Note: the PDK is modified. The flow below ran on IHP SG13G2 with a modified .lib file, in which the cells' delays, pin capacitances and power were randomly rescaled. The results are therefore not those of the original IHP SG13G2. The other PDK files (.lef, .gds, wire RC) are unchanged.

===== src/rtl/fetch_stage_if.sv =====
// Fetch-stage bus: hazard controls, redirect, imem port and IF/ID outputs.
// Optional perf counters appear when FETCH_PERF_CNT_EN is defined.
interface fetch_stage_if #(
    parameter int ADDR_WIDTH = 32
);
    logic                  STALL_F;
    logic                  STALL_D;
    logic                  FLUSH_D;
    logic                  BRANCH_TAKEN_E;
    logic [ADDR_WIDTH-1:0] BRANCH_TARGET_E;
    logic [ADDR_WIDTH-1:0] PC_F;
    logic [31:0]           INSTR_F;
    logic [31:0]           INSTR_D;
    logic [ADDR_WIDTH-1:0] PC_PLUS4_D;
    logic [ADDR_WIDTH-1:0] PC_PLUS8_D;
    logic                  VALID_D;
    logic                  MISALIGN;
`ifdef FETCH_PERF_CNT_EN
    logic [31:0]           FETCH_CNT;
    logic [31:0]           STALL_CNT;
`endif

    modport master (
        output STALL_F,
        output STALL_D,
        output FLUSH_D,
        output BRANCH_TAKEN_E,
        output BRANCH_TARGET_E,
        output INSTR_F,
        input  PC_F,
        input  INSTR_D,
        input  PC_PLUS4_D,
        input  PC_PLUS8_D,
        input  VALID_D,
`ifdef FETCH_PERF_CNT_EN
        input  FETCH_CNT,
        input  STALL_CNT,
`endif
        input  MISALIGN
    );

    modport slave (
        input  STALL_F,
        input  STALL_D,
        input  FLUSH_D,
        input  BRANCH_TAKEN_E,
        input  BRANCH_TARGET_E,
        input  INSTR_F,
        output PC_F,
        output INSTR_D,
        output PC_PLUS4_D,
        output PC_PLUS8_D,
        output VALID_D,
`ifdef FETCH_PERF_CNT_EN
        output FETCH_CNT,
        output STALL_CNT,
`endif
        output MISALIGN
    );
endinterface


===== src/rtl/fetch_stage.sv =====
// Instruction fetch: PC register, imem address, IF/ID pipeline register.
// Define FETCH_PERF_CNT_EN to add fetch/stall performance counters.
module fetch_stage #(
    parameter int          ADDR_WIDTH = 32,
    parameter logic [ADDR_WIDTH-1:0] RESET_PC = '0,
    parameter logic [31:0] NOP_INSTR  = 32'hE1A00000
) (
    input logic           CLK,
    input logic           RESET,
    fetch_stage_if.slave  bus
);

    logic [ADDR_WIDTH-1:0] r_pc;
    logic [31:0]           r_instr;
    logic [ADDR_WIDTH-1:0] r_pc4;
    logic [ADDR_WIDTH-1:0] r_pc8;
    logic                  r_valid;
    logic                  r_misalign;

    logic [ADDR_WIDTH-1:0] w_pc_plus4;
    logic [ADDR_WIDTH-1:0] w_pc_plus8;
    logic [ADDR_WIDTH-1:0] w_target;
    logic                  w_load;
    logic                  w_stall_f;

    assign w_pc_plus4 = r_pc + ADDR_WIDTH'(4);
    assign w_pc_plus8 = r_pc + ADDR_WIDTH'(8);
    assign w_target   = {bus.BRANCH_TARGET_E[ADDR_WIDTH-1:2], 2'b00};
    assign w_load     = !bus.FLUSH_D && !bus.STALL_D;
    assign w_stall_f  = bus.STALL_F && !bus.BRANCH_TAKEN_E;

    // Branch outranks stall so a stalled fetch can still be redirected.
    always_ff @(posedge CLK) begin
        if (RESET) begin
            r_pc       <= RESET_PC;
            r_misalign <= 1'b0;
        end else if (bus.BRANCH_TAKEN_E) begin
            r_pc <= w_target;
            if (bus.BRANCH_TARGET_E[1:0] != 2'b00)
                r_misalign <= 1'b1;
        end else if (!bus.STALL_F) begin
            r_pc <= w_pc_plus4;
        end
    end

    // A bubble keeps the old PC+4/PC+8 so only the word and valid change.
    always_ff @(posedge CLK) begin
        if (RESET) begin
            r_instr <= NOP_INSTR;
            r_pc4   <= '0;
            r_pc8   <= '0;
            r_valid <= 1'b0;
        end else if (bus.FLUSH_D) begin
            r_instr <= NOP_INSTR;
            r_valid <= 1'b0;
        end else if (!bus.STALL_D) begin
            r_instr <= bus.INSTR_F;
            r_pc4   <= w_pc_plus4;
            r_pc8   <= w_pc_plus8;
            r_valid <= 1'b1;
        end
    end

    assign bus.PC_F       = r_pc;
    assign bus.INSTR_D    = r_instr;
    assign bus.PC_PLUS4_D = r_pc4;
    assign bus.PC_PLUS8_D = r_pc8;
    assign bus.VALID_D    = r_valid;
    assign bus.MISALIGN   = r_misalign;

`ifdef FETCH_PERF_CNT_EN
    logic [31:0] r_fetch_cnt;
    logic [31:0] r_stall_cnt;

    always_ff @(posedge CLK) begin
        if (RESET) begin
            r_fetch_cnt <= '0;
            r_stall_cnt <= '0;
        end else begin
            if (w_load && r_fetch_cnt != '1)
                r_fetch_cnt <= r_fetch_cnt + 32'd1;
            if (w_stall_f && r_stall_cnt != '1)
                r_stall_cnt <= r_stall_cnt + 32'd1;
        end
    end

    assign bus.FETCH_CNT = r_fetch_cnt;
    assign bus.STALL_CNT = r_stall_cnt;
`else
    logic w_unused;
    assign w_unused = w_stall_f;
`endif

endmodule


===== src/flat_wrapper.sv =====
// flat-port wrapper written by rule: the top's interface ports become plain ports
module fetch_stage_flat 
#(
    parameter int          ADDR_WIDTH = 32,
    parameter logic [ADDR_WIDTH-1:0] RESET_PC = '0,
    parameter logic [31:0] NOP_INSTR  = 32'hE1A00000
)
  (CLK, RESET, bus_STALL_F, bus_STALL_D, bus_FLUSH_D, bus_BRANCH_TAKEN_E, bus_BRANCH_TARGET_E, bus_INSTR_F, bus_PC_F, bus_INSTR_D, bus_PC_PLUS4_D, bus_PC_PLUS8_D, bus_VALID_D, bus_MISALIGN);
  fetch_stage_if #(.ADDR_WIDTH(ADDR_WIDTH)) bus_i ();
  input logic CLK;
  input logic RESET;
  input wire logic [$bits(bus_i.STALL_F)-1:0] bus_STALL_F;
  input wire logic [$bits(bus_i.STALL_D)-1:0] bus_STALL_D;
  input wire logic [$bits(bus_i.FLUSH_D)-1:0] bus_FLUSH_D;
  input wire logic [$bits(bus_i.BRANCH_TAKEN_E)-1:0] bus_BRANCH_TAKEN_E;
  input wire logic [$bits(bus_i.BRANCH_TARGET_E)-1:0] bus_BRANCH_TARGET_E;
  input wire logic [$bits(bus_i.INSTR_F)-1:0] bus_INSTR_F;
  output wire logic [$bits(bus_i.PC_F)-1:0] bus_PC_F;
  output wire logic [$bits(bus_i.INSTR_D)-1:0] bus_INSTR_D;
  output wire logic [$bits(bus_i.PC_PLUS4_D)-1:0] bus_PC_PLUS4_D;
  output wire logic [$bits(bus_i.PC_PLUS8_D)-1:0] bus_PC_PLUS8_D;
  output wire logic [$bits(bus_i.VALID_D)-1:0] bus_VALID_D;
  output wire logic [$bits(bus_i.MISALIGN)-1:0] bus_MISALIGN;
  assign bus_i.STALL_F = bus_STALL_F;
  assign bus_i.STALL_D = bus_STALL_D;
  assign bus_i.FLUSH_D = bus_FLUSH_D;
  assign bus_i.BRANCH_TAKEN_E = bus_BRANCH_TAKEN_E;
  assign bus_i.BRANCH_TARGET_E = bus_BRANCH_TARGET_E;
  assign bus_i.INSTR_F = bus_INSTR_F;
  assign bus_PC_F = bus_i.PC_F;
  assign bus_INSTR_D = bus_i.INSTR_D;
  assign bus_PC_PLUS4_D = bus_i.PC_PLUS4_D;
  assign bus_PC_PLUS8_D = bus_i.PC_PLUS8_D;
  assign bus_VALID_D = bus_i.VALID_D;
  assign bus_MISALIGN = bus_i.MISALIGN;
  fetch_stage #(.ADDR_WIDTH(ADDR_WIDTH), .RESET_PC(RESET_PC), .NOP_INSTR(NOP_INSTR)) u_core (.CLK(CLK), .RESET(RESET), .bus(bus_i));
endmodule

===== config.mk =====
export PLATFORM = ihp-sg13g2
export DESIGN_NAME = fetch_stage_flat
export DESIGN_NICKNAME = d
export VERILOG_FILES = /design/src/rtl/fetch_stage_if.sv /design/src/rtl/fetch_stage.sv /design/src/flat_wrapper.sv
export SDC_FILE = /design/constraint.sdc
export NUM_CORES = 1
export LEC_CHECK = 0
export BUFFER_PORTS_ARGS = -buffer_cell sg13g2_buf_2
export CELL_PAD_IN_SITES_DETAIL_PLACEMENT = 0
export CELL_PAD_IN_SITES_GLOBAL_PLACEMENT = 1
export CORE_MARGIN = 20
export CORE_UTILIZATION = 46
export CTS_BUF_LIST = sg13g2_buf_8
export DETAILED_ROUTE_END_ITERATION = 7
export LIB_FILES = /design/modified/sg13g2_stdcell_typ_1p20V_25C.lib
export PLACE_DENSITY_LB_ADDON = 0.25
export SLEW_MARGIN = 20
export SYNTH_ARGS = -nofsm -noshare
export SYNTH_HDL_FRONTEND = slang
export SYNTH_SLANG_ARGS = --single-unit

===== constraint.sdc =====
create_clock -name CLK -period 2.35 [get_ports CLK]
set_input_delay 0.47 -clock CLK [delete_from_list [all_inputs] [get_ports CLK]]
set_output_delay 0.47 -clock CLK [all_outputs]
set_load 0.02 [all_outputs]

===== ihp-sg13g2_excerpts/config.mk =====
# From ihp-sg13g2/config.mk (excerpt)
# A value set with ?= is a default, which the design's own settings replace.
export DONT_USE_CELLS += \
sg13g2_lgcp_1 \
sg13g2_sighold \
sg13g2_slgcp_1 \
sg13g2_dfrbp_2
export IO_PLACER_V ?= Metal2
export IO_PLACER_H ?= Metal3
export MIN_ROUTING_LAYER    ?= Metal2
export MAX_ROUTING_LAYER    ?= Metal5

===== ihp-sg13g2_excerpts/tech.lef =====
# From ihp-sg13g2/lef/sg13g2_tech.lef (excerpt)
LAYER Metal2
  TYPE ROUTING ;
  DIRECTION VERTICAL ;
  PITCH 0.48 ;
  WIDTH 0.20 ;
END Metal2
LAYER Metal3
  TYPE ROUTING ;
  DIRECTION HORIZONTAL ;
  PITCH 0.42 ;
  WIDTH 0.20 ;
END Metal3
LAYER Metal4
  TYPE ROUTING ;
  DIRECTION VERTICAL ;
  PITCH 0.48 ;
  WIDTH 0.20 ;
END Metal4
LAYER Metal5
  TYPE ROUTING ;
  DIRECTION HORIZONTAL ;
  PITCH 0.42 ;
  WIDTH 0.20 ;
END Metal5
# From ihp-sg13g2/lef/sg13g2_stdcell.lef (excerpt)
SITE CoreSite
  CLASS CORE ;
  SIZE 0.48 BY 3.78 ;
END CoreSite

===== ihp-sg13g2_excerpts/setRC.tcl =====
# From ihp-sg13g2/setRC.tcl (excerpt)
# Resistance in kohm and capacitance in pF, per um of wire. Final timing uses extracted values instead.
set_layer_rc -layer Metal2 -resistance 2.53519E-03 -capacitance 1.69121E-04
set_layer_rc -layer Metal3 -resistance 1.54329E-03 -capacitance 1.82832E-04
set_layer_rc -layer Metal4 -resistance 6.31424E-04 -capacitance 1.66454E-04
set_layer_rc -layer Metal5 -resistance 6.84051E-04 -capacitance 8.57431E-05
set_wire_rc -signal -resistance 2.07259E-03 -capacitance 1.73072E-04
set_wire_rc -clock -resistance 2.48603E-03 -capacitance 1.44812E-04

===== ihp-sg13g2_excerpts/modified/cells.lib =====
/* modified .lib: these are not the original PDK's values */
/* Excerpt of the modified library that the flow read. Cells: for some kinds of gate, the type with
   the most total area after synthesis (run 1). It also covers part of the worst setup path after
   layout (run 1). Some of that path's arcs have their delay table, with only the index points near
   the path's slews and loads. Of an arc's conditions, only those that set its delay on the path are
   kept. Further tables are examples, with their first few index points only. Other cells,
   attributes and tables are omitted. */
/* /design/modified/sg13g2_stdcell_typ_1p20V_25C.lib (modified) */
library (sg13g2_stdcell_typ_1p20V_25C) {
  delay_model : table_lookup;
  capacitive_load_unit (1,pf);
  leakage_power_unit : "1pW";
  time_unit : "1ns";
  voltage_unit : "1V";
  input_threshold_pct_fall : 50;
  input_threshold_pct_rise : 50;
  nom_voltage : 1.2;
  output_threshold_pct_fall : 50;
  output_threshold_pct_rise : 50;
  slew_lower_threshold_pct_fall : 20;
  slew_lower_threshold_pct_rise : 20;
  slew_upper_threshold_pct_fall : 80;
  slew_upper_threshold_pct_rise : 80;
  power_lut_template (POWER_7x7ds1) {
    variable_1 : input_transition_time;
    variable_2 : total_output_net_capacitance;
  }
  lu_table_template (TIMING_DELAY_7x7ds1) {
    variable_1 : input_net_transition;
    variable_2 : total_output_net_capacitance;
  }
  power_lut_template (passive_POWER_7x1ds1) {
    variable_1 : input_transition_time;
  }
  cell (sg13g2_a21oi_1) {
    area : 9.072;
    cell_leakage_power : 215.217;
    pin (Y) {
      direction : "output";
      function : "!((A1*A2)+B1)";
      timing () {
        related_pin : "A2";
        timing_sense : negative_unate;
        timing_type : combinational;
        cell_fall (TIMING_DELAY_7x7ds1) {
          index_1 ("0.0186, 0.0966");
          index_2 ("0.001, 0.0234");
          values ( \
            "0.0341066, 0.10783", \
            "0.0565697, 0.136955" \
          );
        }
      }
      internal_power () {
        related_pin : "B1";
        rise_power (POWER_7x7ds1) {
          index_1 ("0.0186, 0.0966, 0.174");
          index_2 ("0.001, 0.0234, 0.039");
          values ( \
            "0.00127877, 0.00153391, 0.00151038", \
            "0.00124488, 0.00139201, 0.00141939", \
            "0.00133269, 0.00134835, 0.00138228" \
          );
        }
      }
    }
    pin (A1) {
      direction : "input";
      capacitance : 0.00352629;
      rise_capacitance : 0.00349353;
      fall_capacitance : 0.00355905;
    }
    pin (A2) {
      direction : "input";
      capacitance : 0.0035679;
      rise_capacitance : 0.00362211;
      fall_capacitance : 0.0035137;
    }
    pin (B1) {
      direction : "input";
      capacitance : 0.0033676;
      rise_capacitance : 0.0034501;
      fall_capacitance : 0.00328511;
    }
  }
  cell (sg13g2_and2_1) {
    area : 9.072;
    cell_leakage_power : 151.371;
    pin (X) {
      direction : "output";
      function : "(A*B)";
    }
    pin (A) {
      direction : "input";
      capacitance : 0.0021866;
      rise_capacitance : 0.00218816;
      fall_capacitance : 0.00218504;
    }
    pin (B) {
      direction : "input";
      capacitance : 0.00218106;
      rise_capacitance : 0.00222697;
      fall_capacitance : 0.00213516;
    }
  }
  cell (sg13g2_and4_1) {
    area : 14.5152;
    pin (X) {
      direction : "output";
      function : "(A*B*C*D)";
      timing () {
        related_pin : "D";
        timing_sense : positive_unate;
        timing_type : combinational;
        cell_rise (TIMING_DELAY_7x7ds1) {
          index_1 ("0.0966, 0.174");
          index_2 ("0.0234, 0.039");
          values ( \
            "0.278441, 0.328835", \
            "0.302388, 0.35277" \
          );
        }
      }
    }
    pin (A) {
      direction : "input";
      capacitance : 0.002038;
      rise_capacitance : 0.0020265;
      fall_capacitance : 0.0020495;
    }
    pin (B) {
      direction : "input";
      capacitance : 0.00214638;
      rise_capacitance : 0.00217602;
      fall_capacitance : 0.00211673;
    }
    pin (C) {
      direction : "input";
      capacitance : 0.00214242;
      rise_capacitance : 0.00218007;
      fall_capacitance : 0.00210477;
    }
    pin (D) {
      direction : "input";
      capacitance : 0.00214927;
      rise_capacitance : 0.00219504;
      fall_capacitance : 0.00210349;
    }
  }
  cell (sg13g2_buf_1) {
    area : 7.2576;
    pin (X) {
      direction : "output";
      function : "A";
      timing () {
        related_pin : "A";
        timing_sense : positive_unate;
        timing_type : combinational;
        cell_fall (TIMING_DELAY_7x7ds1) {
          index_1 ("0.3294, 0.6408, 1.263");
          index_2 ("0.039, 0.0648");
          values ( \
            "0.243325, 0.304442", \
            "0.288606, 0.349577", \
            "0.348928, 0.4103" \
          );
        }
      }
    }
    pin (A) {
      direction : "input";
      capacitance : 0.00278397;
      rise_capacitance : 0.00282006;
      fall_capacitance : 0.00274788;
    }
  }
  cell (sg13g2_buf_8) {
    area : 23.5872;
    cell_leakage_power : 741.178;
    pin (X) {
      direction : "output";
      function : "A";
    }
    pin (A) {
      direction : "input";
      capacitance : 0.0105359;
      rise_capacitance : 0.0107119;
      fall_capacitance : 0.0103599;
    }
  }
  cell (sg13g2_dfrbpq_1) {
    area : 48.9888;
    cell_leakage_power : 587.093;
    pin (Q) {
      direction : "output";
      function : "IQ";
      timing () {
        related_pin : "CLK";
        timing_sense : non_unate;
        timing_type : rising_edge;
        cell_rise (TIMING_DELAY_7x7ds1) {
          index_1 ("0.0186, 0.0966");
          index_2 ("0.039, 0.0648");
          values ( \
            "0.193357, 0.245822", \
            "0.221288, 0.273492" \
          );
        }
      }
    }
    pin (CLK) {
      direction : "input";
      capacitance : 0.0025758;
      rise_capacitance : 0.0027615;
      fall_capacitance : 0.00235916;
      internal_power () {
        rise_power (passive_POWER_7x1ds1) {
          index_1 ("0.0186, 0.0966");
          values ( \
            "0.00850604, 0.00820859" \
          );
        }
      }
    }
    pin (D) {
      direction : "input";
      capacitance : 0.00132025;
      rise_capacitance : 0.00131086;
      fall_capacitance : 0.00132964;
    }
    pin (RESET_B) {
      direction : "input";
      capacitance : 0.00473059;
      rise_capacitance : 0.00473983;
      fall_capacitance : 0.00472289;
    }
    ff (IQ,IQN) {
      clear : "RESET_B'";
      clocked_on : "CLK";
      next_state : "D";
    }
  }
  cell (sg13g2_inv_1) {
    area : 5.4432;
    cell_leakage_power : 82.5342;
    pin (Y) {
      direction : "output";
      function : "!(A)";
      timing () {
        related_pin : "A";
        timing_sense : negative_unate;
        timing_type : combinational;
        cell_rise (TIMING_DELAY_7x7ds1) {
          index_1 ("0.0186, 0.0966, 0.174");
          index_2 ("0.001, 0.0234");
          values ( \
            "0.0170687, 0.0704644", \
            "0.0330617, 0.105725", \
            "0.0410512, 0.133655" \
          );
        }
      }
    }
    pin (A) {
      direction : "input";
      capacitance : 0.00263805;
      rise_capacitance : 0.00268566;
      fall_capacitance : 0.00259045;
    }
  }
  cell (sg13g2_nand2_1) {
    area : 7.2576;
    cell_leakage_power : 100.745;
    pin (Y) {
      direction : "output";
      function : "!(A*B)";
    }
    pin (A) {
      direction : "input";
      capacitance : 0.00354969;
      rise_capacitance : 0.003601;
      fall_capacitance : 0.00349839;
    }
    pin (B) {
      direction : "input";
      capacitance : 0.00366309;
      rise_capacitance : 0.00380812;
      fall_capacitance : 0.00351805;
    }
  }
  cell (sg13g2_nand3_1) {
    area : 9.072;
    pin (Y) {
      direction : "output";
      function : "!(A*B*C)";
      timing () {
        related_pin : "B";
        timing_sense : negative_unate;
        timing_type : combinational;
        cell_fall (TIMING_DELAY_7x7ds1) {
          index_1 ("0.174, 0.3294, 0.6408");
          index_2 ("0.0648, 0.108");
          values ( \
            "0.352941, 0.53324", \
            "0.398919, 0.580139", \
            "0.482966, 0.672648" \
          );
        }
      }
    }
    pin (A) {
      direction : "input";
      capacitance : 0.00354212;
      rise_capacitance : 0.00358636;
      fall_capacitance : 0.00349787;
    }
    pin (B) {
      direction : "input";
      capacitance : 0.00370167;
      rise_capacitance : 0.00383134;
      fall_capacitance : 0.00357201;
    }
    pin (C) {
      direction : "input";
      capacitance : 0.00366438;
      rise_capacitance : 0.00381331;
      fall_capacitance : 0.00351545;
    }
  }
  cell (sg13g2_nor2_1) {
    area : 7.2576;
    cell_leakage_power : 108.63;
    pin (Y) {
      direction : "output";
      function : "!(A+B)";
    }
    pin (A) {
      direction : "input";
      capacitance : 0.00395288;
      rise_capacitance : 0.00391583;
      fall_capacitance : 0.00398993;
    }
    pin (B) {
      direction : "input";
      capacitance : 0.00379478;
      rise_capacitance : 0.0038906;
      fall_capacitance : 0.00369894;
    }
  }
  cell (sg13g2_nor4_1) {
    area : 10.8864;
    pin (Y) {
      direction : "output";
      function : "!(A+B+C+D)";
      timing () {
        related_pin : "C";
        timing_sense : negative_unate;
        timing_type : combinational;
        cell_rise (TIMING_DELAY_7x7ds1) {
          index_1 ("0.0966, 0.174, 0.3294");
          index_2 ("0.001, 0.0234, 0.039");
          values ( \
            "0.119135, 0.382579, 0.562847", \
            "0.135776, 0.406571, 0.586979", \
            "0.159998, 0.454958, 0.637157" \
          );
        }
      }
    }
    pin (A) {
      direction : "input";
      capacitance : 0.00388277;
      rise_capacitance : 0.00383812;
      fall_capacitance : 0.00392742;
    }
    pin (B) {
      direction : "input";
      capacitance : 0.0039039;
      rise_capacitance : 0.00389203;
      fall_capacitance : 0.00391576;
    }
    pin (C) {
      direction : "input";
      capacitance : 0.00386403;
      rise_capacitance : 0.00388202;
      fall_capacitance : 0.00384602;
    }
    pin (D) {
      direction : "input";
      capacitance : 0.00368237;
      rise_capacitance : 0.0038018;
      fall_capacitance : 0.00356295;
    }
  }
  cell (sg13g2_o21ai_1) {
    area : 9.072;
    cell_leakage_power : 183.628;
    pin (Y) {
      direction : "output";
      function : "!((A1+A2)*B1)";
      timing () {
        related_pin : "A1";
        timing_sense : negative_unate;
        timing_type : combinational;
        cell_rise (TIMING_DELAY_7x7ds1) {
          index_1 ("0.0186, 0.0966");
          index_2 ("0.001, 0.0234, 0.039");
          values ( \
            "0.0661731, 0.221391, 0.327674", \
            "0.0943948, 0.253472, 0.360035" \
          );
        }
      }
    }
    pin (A1) {
      direction : "input";
      capacitance : 0.00448416;
      rise_capacitance : 0.00460736;
      fall_capacitance : 0.00436096;
    }
    pin (A2) {
      direction : "input";
      capacitance : 0.004443;
      rise_capacitance : 0.00469163;
      fall_capacitance : 0.00419437;
    }
    pin (B1) {
      direction : "input";
      capacitance : 0.00426881;
      rise_capacitance : 0.00438849;
      fall_capacitance : 0.00414912;
    }
  }
  cell (sg13g2_or2_1) {
    area : 9.072;
    cell_leakage_power : 247.024;
    pin (X) {
      direction : "output";
      function : "(A+B)";
      timing () {
        related_pin : "A";
        timing_sense : positive_unate;
        timing_type : combinational;
        cell_rise (TIMING_DELAY_7x7ds1) {
          index_1 ("0.0186, 0.0966");
          index_2 ("0.001, 0.0234");
          values ( \
            "0.0620034, 0.134575", \
            "0.102883, 0.176031" \
          );
        }
      }
    }
    pin (A) {
      direction : "input";
      capacitance : 0.00224656;
      rise_capacitance : 0.00223796;
      fall_capacitance : 0.00225515;
    }
    pin (B) {
      direction : "input";
      capacitance : 0.00209038;
      rise_capacitance : 0.00213755;
      fall_capacitance : 0.0020432;
    }
  }
  cell (sg13g2_tiehi) {
    area : 7.2576;
    cell_leakage_power : 81.2925;
    pin (L_HI) {
      direction : "output";
      function : "1";
    }
  }
  cell (sg13g2_xnor2_1) {
    area : 14.5152;
    cell_leakage_power : 241.511;
    pin (Y) {
      direction : "output";
      function : "!(A^B)";
      timing () {
        related_pin : "B";
        timing_sense : positive_unate;
        timing_type : combinational;
        when : "A";
        cell_rise (TIMING_DELAY_7x7ds1) {
          index_1 ("0.174, 0.3294");
          index_2 ("0.001, 0.0234");
          values ( \
            "0.0815249, 0.127906", \
            "0.101728, 0.149782" \
          );
        }
      }
      internal_power () {
        related_pin : "B";
        rise_power (POWER_7x7ds1) {
          index_1 ("0.0186, 0.0966, 0.174");
          index_2 ("0.001, 0.0234, 0.039");
          values ( \
            "0.00596599, 0.0059412, 0.00580585", \
            "0.0057131, 0.00583134, 0.00580261", \
            "0.00571729, 0.0058418, 0.00580055" \
          );
        }
      }
    }
    pin (A) {
      direction : "input";
      capacitance : 0.0075332;
      rise_capacitance : 0.00757767;
      fall_capacitance : 0.00748872;
    }
    pin (B) {
      direction : "input";
      capacitance : 0.00681834;
      rise_capacitance : 0.00684688;
      fall_capacitance : 0.00678979;
    }
  }
}

(results with the modified .lib)
# Yosys cells after proc, flatten, opt, wreduce, memory -nomap -nowiden
# Cells that the tools add are included.
# Widths: inputs -> output; s select.
# word_totals
ff_bits	130
out_inout_bits	130
elab_cells	19
# op_classes
add_sub_neg	2
n_eq_ne	1
mux	2
bitwise	2
n_reduce_logical	5
# op_table
op	count
$mux 32	2
$add 32x3->32 const B	1
$add 32x4->32 const B	1
$reduce_and 2->1	2
$reduce_or 2->1	2
$ne 2x1->1 const B	1
$not 1->1	2
$reduce_bool 2->1	1

# Longest topological paths before layout
# Gate-level depths: netlist (run 1).
# logic_depth
word_depth	3
depth_mapped	9

# Least setup slack after synthesis (run 1)
# OpenSTA, ideal clock, no wires.
# synth_timing
path_kind	flip-flop to flip-flop
from	reg u_core.r_pc[10] (netlist: u_core.bus.PC_F[10])
to	reg u_core.r_pc[31] (netlist: u_core.bus.PC_F[31])
setup_time_ns	0.084
arrival_time_ns	1.156
required_ns	2.266
setup_slack_ns	1.110
stages_incl_launch_ff	9
synth_period_minus_slack_ns	1.240
cell_sequence	dfrbpq_1 > buf_16 > nand4_1 > buf_4 > or4_1 > buf_1 > or4_1 > a21oi_1 > or2_1
# synth_between
elab_chain_len	3
# synth_rtl
element	line	source
from (decl)	fetch_stage.sv:13	logic [ADDR_WIDTH-1:0] r_pc;
from (signal assigned)	fetch_stage.sv:38	r_pc <= w_target;
from (signal assigned)	fetch_stage.sv:42	r_pc <= w_pc_plus4;
$add 32x3->32	fetch_stage.sv:26	assign w_pc_plus4 = r_pc + ADDR_WIDTH'(4);
$mux 32	fetch_stage.sv:41	end else if (!bus.STALL_F) begin
$mux 32	fetch_stage.sv:37	end else if (bus.BRANCH_TAKEN_E) begin
# Every way passes these cells. The select of a mux whose other input is x is not followed.
# A chain may end at the register's enable or synchronous reset.

# Final worst setup path (run 1)
# layout_timing
from	reg u_core.r_pc[11] (netlist: u_core.bus.PC_F[11])
to	reg u_core.r_pc4[20] (netlist: u_core.bus.PC_PLUS4_D[20])
# layout_between
elab_chain_len	1
# layout_rtl
element	line	source
$add 32x3->32	fetch_stage.sv:26	
to (signal assigned)	fetch_stage.sv:58	r_pc4 <= w_pc_plus4;
to (decl)	fetch_stage.sv:15	logic [ADDR_WIDTH-1:0] r_pc4;
# Every way passes these cells.

# Use of the excerpt's cells after synthesis (run 1)
# synth_cell_usage
lib_cell	count	total_area_um2
dfrbpq_1	124	6074.6
a21oi_1	102	925.3
xnor2_1	52	754.8
o21ai_1	69	626.0
nand2_1	67	486.3
buf_8	18	424.6
buf_1	53	384.7
nor2_1	53	384.7
nand3_1	26	235.9
nor4_1	17	185.1
inv_1	14	76.2
and2_1	7	63.5
or2_1	5	45.4
and4_1	2	29.0
tiehi	1	7.3
other types (18)	156	1790.8
all cells	766	12494.0

# Slew, load and delay along the final worst setup path (run 1)
# Loads are pin plus wire capacitance. Wire resistance can move a delay away from a plain table lookup.
# layout_launch
path_kind	flip-flop to flip-flop
launch_clock_arrival_ns	0.3381
# layout_arcs
lib_cell	arc	edge_in_out	wire_delay_in_ns	input_slew_ns	load_cap_pF	cell_delay_ns
dfrbpq_1	CLK -> Q	rise -> rise	0.0000	0.0245	0.0464	0.2102
and4_1	D -> X	rise -> rise	0.0001	0.1405	0.0350	0.3293
nand3_1	B -> Y	rise -> fall	0.0004	0.1756	0.0665	0.3596
buf_1	A -> X	fall -> fall	0.0019	0.3889	0.0397	0.2533
nor4_1	C -> Y	fall -> rise	0.0003	0.1382	0.0101	0.2368
xnor2_1	B -> Y	rise -> rise	0.0001	0.2280	0.0069	0.1009
a21oi_1	A2 -> Y	rise -> fall	0.0001	0.0772	0.0033	0.0590
# layout_capture
arrival_time_ns	1.8903
required_ns	2.6050
setup_slack_ns	0.7146

(results with the modified .lib)
==> results by group, run 1 <==
Status
  • Outcome: complete, but fails checks
  • Failing checks: fanout limit

GRT
  • GR Overflow Total: 0
  • First-pass GRT wire length: 45220 um
  • Vias in the first global route: 6362
  • Tot GR Track Use: 9.564%
  • Pin count of the biggest net entering global routing: 17
  • Antenna violations before repair: 0

Timing
  • Slew margin rel.: 80.62%
  • Min Hold Slack: 0.2151 ns
  • # setup viols final: 0
  • Clock Skews: 0.01237 ns
  • Highest clock rate: 0.6115 GHz
  • Final max-slew violation count: 0
  • RSZ-0062 raised after global routing: no
  • Fin crit share: 69.59%
  • Endpoints failing hold: 0
  • Setup TNS: 0 ns
  • Max-fanout violation count: 1
  • Minimum clock period: 1.635 ns
  • Worst-Margin Slew: 0.4859 ns

Yosys
  • Simple-gate share of the synthesized area: 20.24%
  • Main flop type after synthesis: dfrbpq_1
  • Post-synthesis compound-gate area fraction: 12.87%
  • Synth Register Bits: 124
  • Post-synthesis xor/xnor area fraction: 8.946%
  • Synth Cell Area: 12490 um^2
  • Syn. warnings: 1
  • Unique cell type count in the Yosys netlist: 33
  • Avg Inst Size Synth: 16.31 um^2
  • Sequential cell area fraction in the yosys report: 48.62%
  • Mux cell area share after synthesis: 0%
  • Post-Syn Instances: 766
  • Largest family of logic cells by synthesized area: simple AND/OR/NAND/NOR gates

Floorplan
  • Rows: 42
  • Initial Utilization: 47.80%
  • Core Footprint: 26140 um^2
  • # IOs: 200
  • Die Y: 204.8 um
  • Full die area: 41950 um^2
  • Die Span X: 204.8 um
  • Tapcell count: 0

CTS
  • CTS-repair resized insts: 0
  • CTS tree: built
  • Num CTS Buffers: 49
  • Clock transition at path regs: 0.02 ns
  • Clk buf depth: 3
  • Number of clock sinks: 124
  • Clock root cell: buf_8
  • Clock Latency Late Sink: 0.35 ns
  • Post-CTS setup repair buffer count: 0
  • Hold Buf Count CTS: 0
  • H-tree levels: 5

Final layout
  • Share of cells above drive strength 1: 22.43%
  • Fillers: 1472
  • Area grow syn2layout: 26.95%
  • Post-route cell area: 15860 um^2
  • Most frequent cells in the layout: buf_2, dfrbpq_1, tiehi
  • Final Net Count: 1196
  • Ant. Diodes: 0
  • Most common cell after layout, fill and taps aside: buf_2

Setup path
  • WP data required: 2.60 ns
  • R2r endpoint: u_core.bus.PC_PLUS4_D[20]$_SDFFE_PP0P_
  • FF-to-FF path depth: 6
  • CP max FO: 8
  • Crit Path Class: reg2reg
  • Worst R2R Start: u_core.bus.PC_F[11]$_SDFFE_PP0P_
  • R2R Setup Slk: 0.71 ns
  • Crit start category: flop
  • Critical Path Sink Type: flop
  • Critical path arrival: 1.89 ns

Min path
  • Worst Hold Class: reg2reg
  • Hold_sp: u_core.bus.INSTR_D[27]$_SDFFE_PP0N_
  • Hold path cells: 2
  • Hold endpoint: u_core.bus.INSTR_D[27]$_SDFFE_PP0N_

Placed design
  • Detail Placement HPWL: 24690 um
  • Placement Cell Area: 14680 um^2
  • IO Port Bufs: 193
  • Routability cong.: 0.5729

Drt
  • Detailed Routing Iterations Pass 1: 4
  • Routed Antenna Nets: 0
  • Vias/cell: 5.361
  • Wire length per cell: 27.07 um
  • Initial DRC count: 228
  • Via count: 6047
  • Post-route DRC violation count: 0
  • Metal2 Wirelength: 15730 um
  • Metal3 wire len: 14270 um
  • WL Metal4: 527 um
  • DRT Wirelength: 30530 um

Power
  • Pleak: 0.9661 uW
  • Maximum VDD drop: 5068 uV
  • Power per cell area: 321.5 nW/um^2

Run
  • Max Cap Viol: 0
## area by class of cell
cell class	instances	area [um^2]	area share (%)
clock buffer	49	1156	7.287
timing repair buffer	273	2335	14.72
inverter	14	76.20	0.4804
clock inverter	4	21.77	0.1373
multi-input combinational	534	5255	33.13
tie	130	943.5	5.948
sequential	124	6075	38.30
## layer usage
metal | global-route usage (%) | vias to the layer above | part of all wire, %
Metal5 | 0 | - | 0
Metal4 | 0 | 0 | 1.7
Metal3 | 16.23 | 81 | 47
Metal2 | 22.70 | 2695 | 52
Metal1 | - | 3271 | -
## synthesized netlist by cell type (2+ instances only)
| master | number | share of area, % |
|---|---|---|
| or2_1 | 5 | 0.36 |
| or4_1 | 3 | 0.35 |
| nor4_2 | 6 | 1.0 |
| nand4_1 | 15 | 1.3 |
| xor2_1 | 25 | 2.9 |
| and2_1 | 7 | 0.51 |
| dfrbpq_1 | 124 | 49 |
| buf_8 | 18 | 3.4 |
| buf_4 | 7 | 0.81 |
| nand3_1 | 26 | 1.9 |
| nor3_1 | 35 | 2.5 |
| nor2b_1 | 3 | 0.22 |
| xnor2_1 | 52 | 6.0 |
| a221oi_1 | 2 | 0.23 |
| nor4_1 | 17 | 1.5 |
| a21oi_1 | 102 | 7.4 |
| buf_1 | 53 | 3.1 |
| o21ai_1 | 69 | 5.0 |
| nand2b_1 | 36 | 2.6 |
| nand2_1 | 67 | 3.9 |
| and4_1 | 2 | 0.23 |
| inv_1 | 14 | 0.61 |
| nor2_1 | 53 | 3.1 |
| buf_2 | 13 | 0.94 |
| and3_1 | 4 | 0.41 |
## power by group
| group | total (uW) | internal (uW) | switching, uW |
|---|---|---|---|
| Sequential | 2370 | 2290 | 78.6 |
| Clock | 2260 | 1490 | 761 |
| Combinational | 470 | 161 | 309 |
| Total | 5100 | 3950 | 1150 |
## flip-flops by register name, indices dropped and copies added (netlist names)
register,cells
u_core.bus.PC_PLUS4_D,30
u_core.bus.INSTR_D,32
u_core.bus.PC_F,30
u_core.bus.VALID_D,1
u_core.bus.MISALIGN,1
u_core.bus.PC_PLUS8_D,30
## cell families after synthesis
group | count (synthesis)
other | 2
AND/OR/NAND/NOR | 282
buffers and inverters | 106
AO/OA/AOI/OAI | 175
XOR/XNOR | 77
flip-flops | 124
## how the worst max path moves through the flow
stage,from,cells after the start,endpoint
after floorplan,u_core.bus.PC_F[10]$_SDFFE_PP0P_,8,u_core.bus.PC_F[31]$_SDFFE_PP0P_
after global placement,bus_STALL_D,7,u_core.bus.PC_PLUS8_D[19]$_SDFFE_PP0P_
after detailed placement,u_core.bus.PC_F[11]$_SDFFE_PP0P_,6,u_core.bus.PC_PLUS4_D[20]$_SDFFE_PP0P_
after CTS,u_core.bus.PC_F[11]$_SDFFE_PP0P_,6,u_core.bus.PC_PLUS4_D[20]$_SDFFE_PP0P_
after global routing,u_core.bus.PC_F[11]$_SDFFE_PP0P_,6,u_core.bus.PC_PLUS4_D[20]$_SDFFE_PP0P_
final,u_core.bus.PC_F[11]$_SDFFE_PP0P_,6,u_core.bus.PC_PLUS4_D[20]$_SDFFE_PP0P_
## metrics by stage
step | setup slack, ns | cells | utilization, % | total power [uW]
3_5_place_dp | 0.7273 | 1075 | 56.18 | 2861
4_1_cts | 0.7198 | 1128 | 60.68 | 5126
6_report | 0.7146 | 1128 | 60.68 | 5100
3_3_place_gp | 0.7743 | 1075 | 56.18 | 2858
5_1_grt | 0.6765 | 1128 | 60.68 | 5295
2_1_floorplan | 1.110 | 894 | - | 2685
## critical path: stages, from the launching register on
cell and delay, ns:
dfrbpq_1 0.21, and4_1 0.33, nand3_1 0.36, buf_1 0.25
nor4_1 0.24, xnor2_1 0.10, a21oi_1 0.06
(Power assumes the default switching activity.)
==> inputs of run 2 (changes only) <==
CORE_UTILIZATION = 43   (was 46)
clock period = 1.6 ns   (was 2.35 ns; I/O delays follow)
(results with the modified .lib)
==> run 2 against run 1 <==
Net effect:
- the flow still finishes with violations (fanout limit)
- first-iteration DRC count increased by 20%
- worst setup slack got worse by 0.49 ns
- register-to-register slack got worse by 0.49 ns
- global-route usage decreased by 0.26 points
- clock skew decreased by 0.0048 ns
- critical path depth increased by 1
- hold slack got worse by 0.090 ns
- total power increased by 48%
- via count increased by 1.9%
- largest cell class unchanged
- largest power group unchanged
==> results by group, run 2 (synthesis gave the netlist of run 1 again) <==
Timing
  • Clock Skews: 0.007582 ns (was 0.01237 ns)
  • Fin crit share: 85.82% (was 69.59%)
  • Worst-Margin Slew: 0.3721 ns (was 0.4859 ns)
  • # setup viols final: 0 (unchanged)
  • Setup slack after layout: 0.2269 ns (was 0.7146 ns)
  • Slew margin rel.: 85.16% (was 80.62%)
  • Minimum clock period: 1.373 ns (was 1.635 ns)
  • Final max-slew violation count: 0 (unchanged)
  • Endpoints failing hold: 0 (unchanged)
  • Max-fanout violation count: 1 (unchanged)
  • RSZ-0062 raised after global routing: no (unchanged)
  • Highest clock rate: 0.7283 GHz (was 0.6115 GHz)
  • Setup TNS: 0 ns (unchanged)

Setup path
  • Max incr delay on CP: 0.26 ns (was 0.36 ns)
  • Setup crit end: u_core.bus.PC_PLUS8_D[24]$_SDFFE_PP0P_ (was u_core.bus.PC_PLUS4_D[20]$_SDFFE_PP0P_)
  • Critical path arrival: 1.63 ns (was 1.89 ns)
  • Worst path most repeated cell: buf_1
  • Slowest CP cell: nor4_2 (was nand3_1)
  • WP data required: 1.86 ns (was 2.60 ns)
  • Crit Path Class: reg2reg (unchanged)
  • CP max FO: 7 (was 8)
  • Critical path startpoint: u_core.bus.PC_F[16]$_SDFFE_PP0P_ (was u_core.bus.PC_F[11]$_SDFFE_PP0P_)
  • Critical Path Sink Type: flop (unchanged)
  • Worst R2R Start: u_core.bus.PC_F[16]$_SDFFE_PP0P_ (was u_core.bus.PC_F[11]$_SDFFE_PP0P_)
  • R2R Setup Slk: 0.23 ns (was 0.71 ns)
  • FF-to-FF path depth: 7 (was 6)
  • Cell Chain, Critical Path: nand3_1 -> buf_1 -> buf_1 -> nor4_2 -> and3_1 -> o21ai_1 -> nor2b_1 (was and4_1 -> nand3_1 -> buf_1 -> nor4_1 -> xnor2_1 -> a21oi_1)
  • R2r endpoint: u_core.bus.PC_PLUS8_D[24]$_SDFFE_PP0P_ (was u_core.bus.PC_PLUS4_D[20]$_SDFFE_PP0P_)
  • Crit start category: flop (unchanged)

Drt
  • Wire length per cell: 27.15 um (was 27.07 um)
  • DRT Wirelength: 31230 um (was 30530 um)
  • Detailed Routing Iterations Pass 1: 4 (unchanged)
  • Via count: 6160 (was 6047)
  • Vias/cell: 5.357 (was 5.361)
  • Post-route DRC violation count: 0 (unchanged)
  • Routed Antenna Nets: 0 (unchanged)
  • Initial DRC count: 274 (was 228)

CTS
  • Clk buf depth: 3 (unchanged)
  • CTS-repair resized insts: 0 (unchanged)
  • Post-CTS setup repair buffer count: 0 (unchanged)
  • Clock root cell: buf_8 (unchanged)
  • Num CTS Buffers: 49 (unchanged)
  • Number of clock sinks: 124 (unchanged)
  • H-tree levels: 5 (unchanged)
  • Clock Latency Late Sink: 0.35 ns (about the same)
  • Clock transition at path regs: 0.03 ns (was 0.02 ns)
  • CTS tree: built (unchanged)
  • Hold Buf Count CTS: 0 (unchanged)

Floorplan
  • Core Footprint: 28260 um^2 (was 26140 um^2)
  • Tapcell count: 0 (unchanged)
  • Full die area: 44290 um^2 (was 41950 um^2)
  • Initial Utilization: 44.21% (was 47.80%)
  • Rows: 44 (was 42)
  • Die Y: 210.5 um (was 204.8 um)
  • # IOs: 200 (unchanged)
  • Die Span X: 210.5 um (was 204.8 um)

Min path
  • Worst Hold Class: in2reg (was reg2reg)

Final layout
  • Ant. Diodes: 0 (unchanged)
  • Non-Filler Instances: 1150 (was 1128)
  • Most frequent cells in the layout: buf_2, dfrbpq_1, tiehi (unchanged)
  • Final Net Count: 1218 (was 1196)
  • Max FFs per register: 32 (unchanged)
  • Most common cell after layout, fill and taps aside: buf_2 (unchanged)
  • Share of cells above drive strength 1: 23.22% (was 22.43%)
  • Area grow syn2layout: 29.03% (was 26.95%)

Status
  • Failing checks: fanout limit (unchanged)
  • Outcome: complete, but fails checks (unchanged)

GRT
  • GR Overflow Total: 0 (unchanged)
  • Pin count of the biggest net entering global routing: 17 (unchanged)
  • First-pass GRT wire length: 46330 um (was 45220 um)
  • Tot GR Track Use: 9.305% (was 9.564%)
  • Vias in the first global route: 6500 (was 6362)
  • Antenna violations before repair: 0 (unchanged)

Placed design
  • IO Port Bufs: 193 (unchanged)
  • Pre-CTS setup slack: 0.2597 ns (was 0.7273 ns)
  • Cell Count Post-Placement: 1097 (was 1075)
  • Routability cong.: 0.5666 (was 0.5729)
  • Detail Placement HPWL: 25150 um (was 24690 um)

Run
  • Max Cap Viol: 0 (unchanged)

Power
  • Sw Pwr: 1714 uW (was 1149 uW)
  • Reg power frac: 46.2% (was 46.5%)
  • Power per cell area: 467.2 nW/um^2 (was 321.5 nW/um^2)
  • Switching Share: 22.76% (was 22.52%)
  • Maximum VDD drop: 19640 uV (was 5068 uV)
  • Internal power: 5816 uW (was 3951 uW)
  • Final Power: 7531 uW (was 5100 uW)
  • Clk pwr share: 44.3% (was 44.2%)
  • Comb pwr share: 9.5% (was 9.2%)
  • Pleak: 1.129 uW (was 0.9661 uW)
-- run 2: cell type report --
class                   instances  area, um^2
fillers                      1640       12140
flip-flops and latches        124        6075
multi-input cells             534        5255
repair buffers                295        2595
clock buffers                  49        1156
tie cells                     130       943.5
inverters                      14       76.20
clock inverters                 4       21.77
-- run 2: worst min path at each step --
stage / start / endpoint / slack, ns / depth (start not counted)
final: bus_INSTR_F[1] / u_core.bus.INSTR_D[1]$_SDFFE_PP0N_ / 0.13 / 3
after global routing: bus_INSTR_F[6] / u_core.bus.INSTR_D[6]$_SDFFE_PP0N_ / 0.09 / 3
after global placement: u_core.bus.INSTR_D[7]$_SDFFE_PP0N_ / u_core.bus.INSTR_D[7]$_SDFFE_PP0N_ / 0.21 / 2
after CTS: bus_INSTR_F[9] / u_core.bus.INSTR_D[9]$_SDFFE_PP0N_ / 0.10 / 3
after detailed placement: u_core.bus.INSTR_D[7]$_SDFFE_PP0N_ / u_core.bus.INSTR_D[7]$_SDFFE_PP0N_ / 0.21 / 2
after floorplan: u_core.bus.INSTR_D[7]$_SDFFE_PP0N_ / u_core.bus.INSTR_D[7]$_SDFFE_PP0N_ / 0.24 / 2
-- run 2: worst max-delay path, delay by kind of cell (launching register included) --
kind	cells	cell delay (ns)
AND/OR/NAND/NOR	4	0.67
AO/OA/AOI/OAI	1	0.08
flip-flops	1	0.21
buffers and inverters	2	0.32
-- run 2: metal layers --
metal   up-vias  part of all wire (%)  track usage (%)  wire (um)
Metal5        -                0.0096                0          3
Metal3       88                    48            15.99      14950
Metal1     3314                     -                -          -
Metal4        2                   1.3                0        403
Metal2     2756                    51            21.82      15870
-- run 2: stage by stage --
stage               utilization, %  hold slack [ns]  instance area [um^2]
floorplan                        -           0.2372                 13420
global placement             52.88           0.2053                 14940
detailed placement           52.88           0.2088                 14940
CTS                          57.04           0.1034                 16120
global route                 57.04          0.09379                 16120
finish                       57.04           0.1252                 16120
-- run 2: power groups by stage --
stage | Combinational, uW | Clock (uW) | Sequential [uW]
after floorplan | 393 | 0 | 3550
after global placement | 715 | 0 | 3500
after detailed placement | 716 | 0 | 3510
after CTS | 720 | 3370 | 3480
after global routing | 791 | 3550 | 3500
final | 715 | 3330 | 3480
==> inputs of run 3 (changes only) <==
CORE_UTILIZATION = 39   (was 43)
RECOVER_POWER = 100   (was not set)
clock period = 1.2 ns   (was 1.6 ns; I/O delays follow)
(results with the modified .lib)
==> run 3 against run 2 <==
Net effect:
- the run still ends with fanout limit unresolved
- global-route usage decreased by 0.38 points
- die area increased by 8.3%
- clock-buffer cell count unchanged
- highest routed layer is now Metal4
==> results by group, run 3 (synthesis gave the netlist of run 1 again) <==
Timing
  • Worst-Margin Slew: 0.3958 ns (was 0.3721 ns)
  • Max-fanout violation count: 1 (unchanged)
  • Min Hold Slack: 0.04544 ns (was 0.1252 ns)
  • # setup viols final: 0 (unchanged)
  • Fin crit share: 97.12% (was 85.82%)
  • Endpoints failing hold: 0 (unchanged)
  • Slew margin rel.: 84.22% (was 85.16%)
  • Clock Skews: 0.009774 ns (was 0.007582 ns)
  • Final max-slew violation count: 0 (unchanged)
  • Minimum clock period: 1.165 ns (was 1.373 ns)
  • Highest clock rate: 0.8580 GHz (was 0.7283 GHz)
  • RSZ-0062 raised after global routing: yes (was no)

CTS
  • H-tree levels: 5 (unchanged)
  • Clock Latency Late Sink: 0.35 ns (about the same)
  • Num CTS Buffers: 49 (unchanged)
  • Number of clock sinks: 124 (unchanged)
  • Hold Buf Count CTS: 0 (unchanged)
  • Clock root cell: buf_8 (unchanged)
  • Clock transition at path regs: 0.03 ns (about the same)
  • CTS tree: built (unchanged)
  • Clk buf depth: 3 (unchanged)

GRT
  • Vias in the first global route: 6763 (was 6500)
  • Global-route track usage on Metal4: 0.1745% (was 0%)
  • GR Overflow Total: 0 (unchanged)
  • Tot GR Track Use: 8.925% (was 9.305%)
  • Pin count of the biggest net entering global routing: 17 (unchanged)
  • Metal2 usage: 20.55% (was 21.82%)
  • GRT Metal3 Usage: 15.50% (was 15.99%)
  • Most used routing layer: Metal2 (unchanged)
  • Antenna violations before repair: 0 (unchanged)
  • First-pass GRT wire length: 47790 um (was 46330 um)

Placed design
  • Cell Count Post-Placement: 1150 (was 1097)
  • IO Port Bufs: 193 (unchanged)
  • Placement Cell Area: 15420 um^2 (was 14940 um^2)
  • Detail Placement HPWL: 26510 um (was 25150 um)
  • Routability cong.: 0.5738 (was 0.5666)

Final layout
  • Ant. Diodes: 0 (unchanged)
  • Non-Filler Instances: 1218 (was 1150)
  • Share of cells above drive strength 1: 18.23% (was 23.22%)
  • Max FFs per register: 32 (unchanged)
  • Most common cell after layout, fill and taps aside: buf_1 (was buf_2)
  • Most frequent cells in the layout: buf_1, buf_2, tiehi (was buf_2, dfrbpq_1, tiehi)
  • Post-route cell area: 16680 um^2 (was 16120 um^2)
  • Final Net Count: 1282 (was 1218)
  • Area grow syn2layout: 33.53% (was 29.03%)

Power
  • Internal power: 7773 uW (was 5816 uW)
  • Comb pwr share: 10.1% (was 9.5%)
  • Final Power: 10120 uW (was 7531 uW)
  • Pleak: 1.317 uW (was 1.129 uW)
  • Sw Pwr: 2345 uW (was 1714 uW)
  • Clk pwr share: 44.5% (was 44.3%)
  • Power per cell area: 606.5 nW/um^2 (was 467.2 nW/um^2)
  • Switching Share: 23.18% (was 22.76%)
  • Maximum VDD drop: 17800 uV (was 19640 uV)
  • Reg power frac: 45.4% (was 46.2%)

Setup path
  • Worst path most repeated cell: nor3_1 (was buf_1)
  • CP max FO: 7 (unchanged)
  • Crit Path Class: reg2reg (unchanged)
  • Cell Chain, Critical Path: nand3_1 -> buf_8 -> buf_1 -> or2_1 -> buf_2 -> nor4_2 -> nor3_1 -> nor3_1 (was nand3_1 -> buf_1 -> buf_1 -> nor4_2 -> and3_1 -> o21ai_1 -> nor2b_1)
  • Crit path buffers/inverters: 3 (was 2)
  • Critical path's top delay family: simple AND/OR/NAND/NOR gates (unchanged)
  • Max incr delay on CP: 0.18 ns (was 0.26 ns)
  • Crit start category: flop (unchanged)
  • R2r endpoint: u_core.bus.PC_PLUS4_D[19]$_SDFFE_PP0P_ (was u_core.bus.PC_PLUS8_D[24]$_SDFFE_PP0P_)
  • Critical path arrival: 1.42 ns (was 1.63 ns)
  • Slowest CP cell: or2_1 (was nor4_2)
  • WP data required: 1.45 ns (was 1.86 ns)
  • Worst R2R Start: u_core.bus.PC_F[12]$_SDFFE_PP0P_ (was u_core.bus.PC_F[16]$_SDFFE_PP0P_)
  • FF-to-FF path depth: 8 (was 7)
  • R2R Setup Slk: 0.03 ns (was 0.23 ns)
  • Critical Path Sink Type: flop (unchanged)

Drt
  • Routed Antenna Nets: 0 (unchanged)
  • DRT Wirelength: 32850 um (was 31230 um)
  • Via count: 6431 (was 6160)
  • Detailed Routing Iterations Pass 1: 4 (unchanged)
  • Initial DRC count: 252 (was 274)
  • Wire length per cell: 26.97 um (was 27.15 um)
  • Post-route DRC violation count: 0 (unchanged)
  • Vias/cell: 5.280 (was 5.357)

Min path
  • Hold path cells: 3 (unchanged)
  • Hold_sp: bus_INSTR_F[3] (was bus_INSTR_F[1])
  • Hold endpoint: u_core.bus.INSTR_D[3]$_SDFFE_PP0N_ (was u_core.bus.INSTR_D[1]$_SDFFE_PP0N_)
  • Worst Hold Class: in2reg (unchanged)

Floorplan
  • Rows: 46 (was 44)
  • Die Span X: 219.0 um (was 210.5 um)
  • # IOs: 200 (unchanged)
  • Full die area: 47950 um^2 (was 44290 um^2)
  • Core Footprint: 31050 um^2 (was 28260 um^2)
  • Initial Utilization: 40.24% (was 44.21%)
  • Die Y: 219.0 um (was 210.5 um)
  • Tapcell count: 0 (unchanged)

Status
  • Failing checks: fanout limit (unchanged)
  • Outcome: complete, but fails checks (unchanged)

Run
  • Max Cap Viol: 0 (unchanged)
run 3: routing by layer:
layer / part of all wire, % / wire length (um) / up-vias
Metal1: - / - / 3442
Metal2: 50 / 16400 / 2907
Metal5: 0 / 0 / -
Metal3: 48 / 15710 / 82
Metal4: 2.2 / 733 / 0
run 3: worst max-delay path by stage:
stage / start / end / slack, ns / depth (start not counted)
final: u_core.bus.PC_F[12]$_SDFFE_PP0P_ / u_core.bus.PC_PLUS4_D[19]$_SDFFE_PP0P_ / 0.03 / 8
after global routing: u_core.bus.PC_F[13]$_SDFFE_PP0P_ / u_core.bus.PC_PLUS4_D[19]$_SDFFE_PP0P_ / -0.02 / 8
after CTS: u_core.bus.PC_F[11]$_SDFFE_PP0P_ / u_core.bus.PC_PLUS8_D[17]$_SDFFE_PP0P_ / 0.001 / 7
after detailed placement: bus_STALL_F / u_core.bus.PC_F[28]$_SDFFE_PP0P_ / -0.07 / 6
after global placement: bus_STALL_F / u_core.bus.PC_F[28]$_SDFFE_PP0P_ / -0.06 / 6
after floorplan: u_core.bus.PC_F[11]$_SDFFE_PP0P_ / u_core.bus.PC_PLUS8_D[21]$_SDFFE_PP0P_ / -0.001 / 9
run 3: stage by stage:
| stage | worst slack, ns | util [%] | TNS (ns) |
|---|---|---|---|
| 6_report | 0.03456 | 53.73 | 0 |
| 2_1_floorplan | -0.001424 | - | -0.002647 |
| 5_1_grt | -0.01802 | 53.73 | -0.1075 |
| 3_3_place_gp | -0.06182 | 49.67 | -0.08400 |
| 3_5_place_dp | -0.06790 | 49.67 | -0.1107 |
| 4_1_cts | 0.001469 | 53.66 | 0 |
run 3: worst min-delay path, stage by stage:
cell	delay [ns]
buf_2	0.06
nand2b_1	0.03
a21oi_1	0.04
run 3: power groups by stage:
stage | Combinational [uW] | Clock [uW] | Sequential (uW)
final | 1030 | 4500 | 4590
after global routing | 1140 | 4760 | 4610
after CTS | 1070 | 4540 | 4600
after detailed placement | 1060 | 0 | 4630
after global placement | 1050 | 0 | 4630
after floorplan | 525 | 0 | 4740
run 3: repair_timing:
item,4_1_cts,5_1_grt
pin swaps,1,17
setup buffers,2,9
gates resized for setup,4,26
setup endpoints to repair,5,35
run 3: cell type report:
class,instances,area (um^2)
flip-flops and latches,124,6096
clock inverters,8,43.55
clock buffers,49,1156
multi-input cells,534,5365
inverters,14,76.20
repair buffers,359,3003
fillers,1857,14360
tie cells,130,943.5
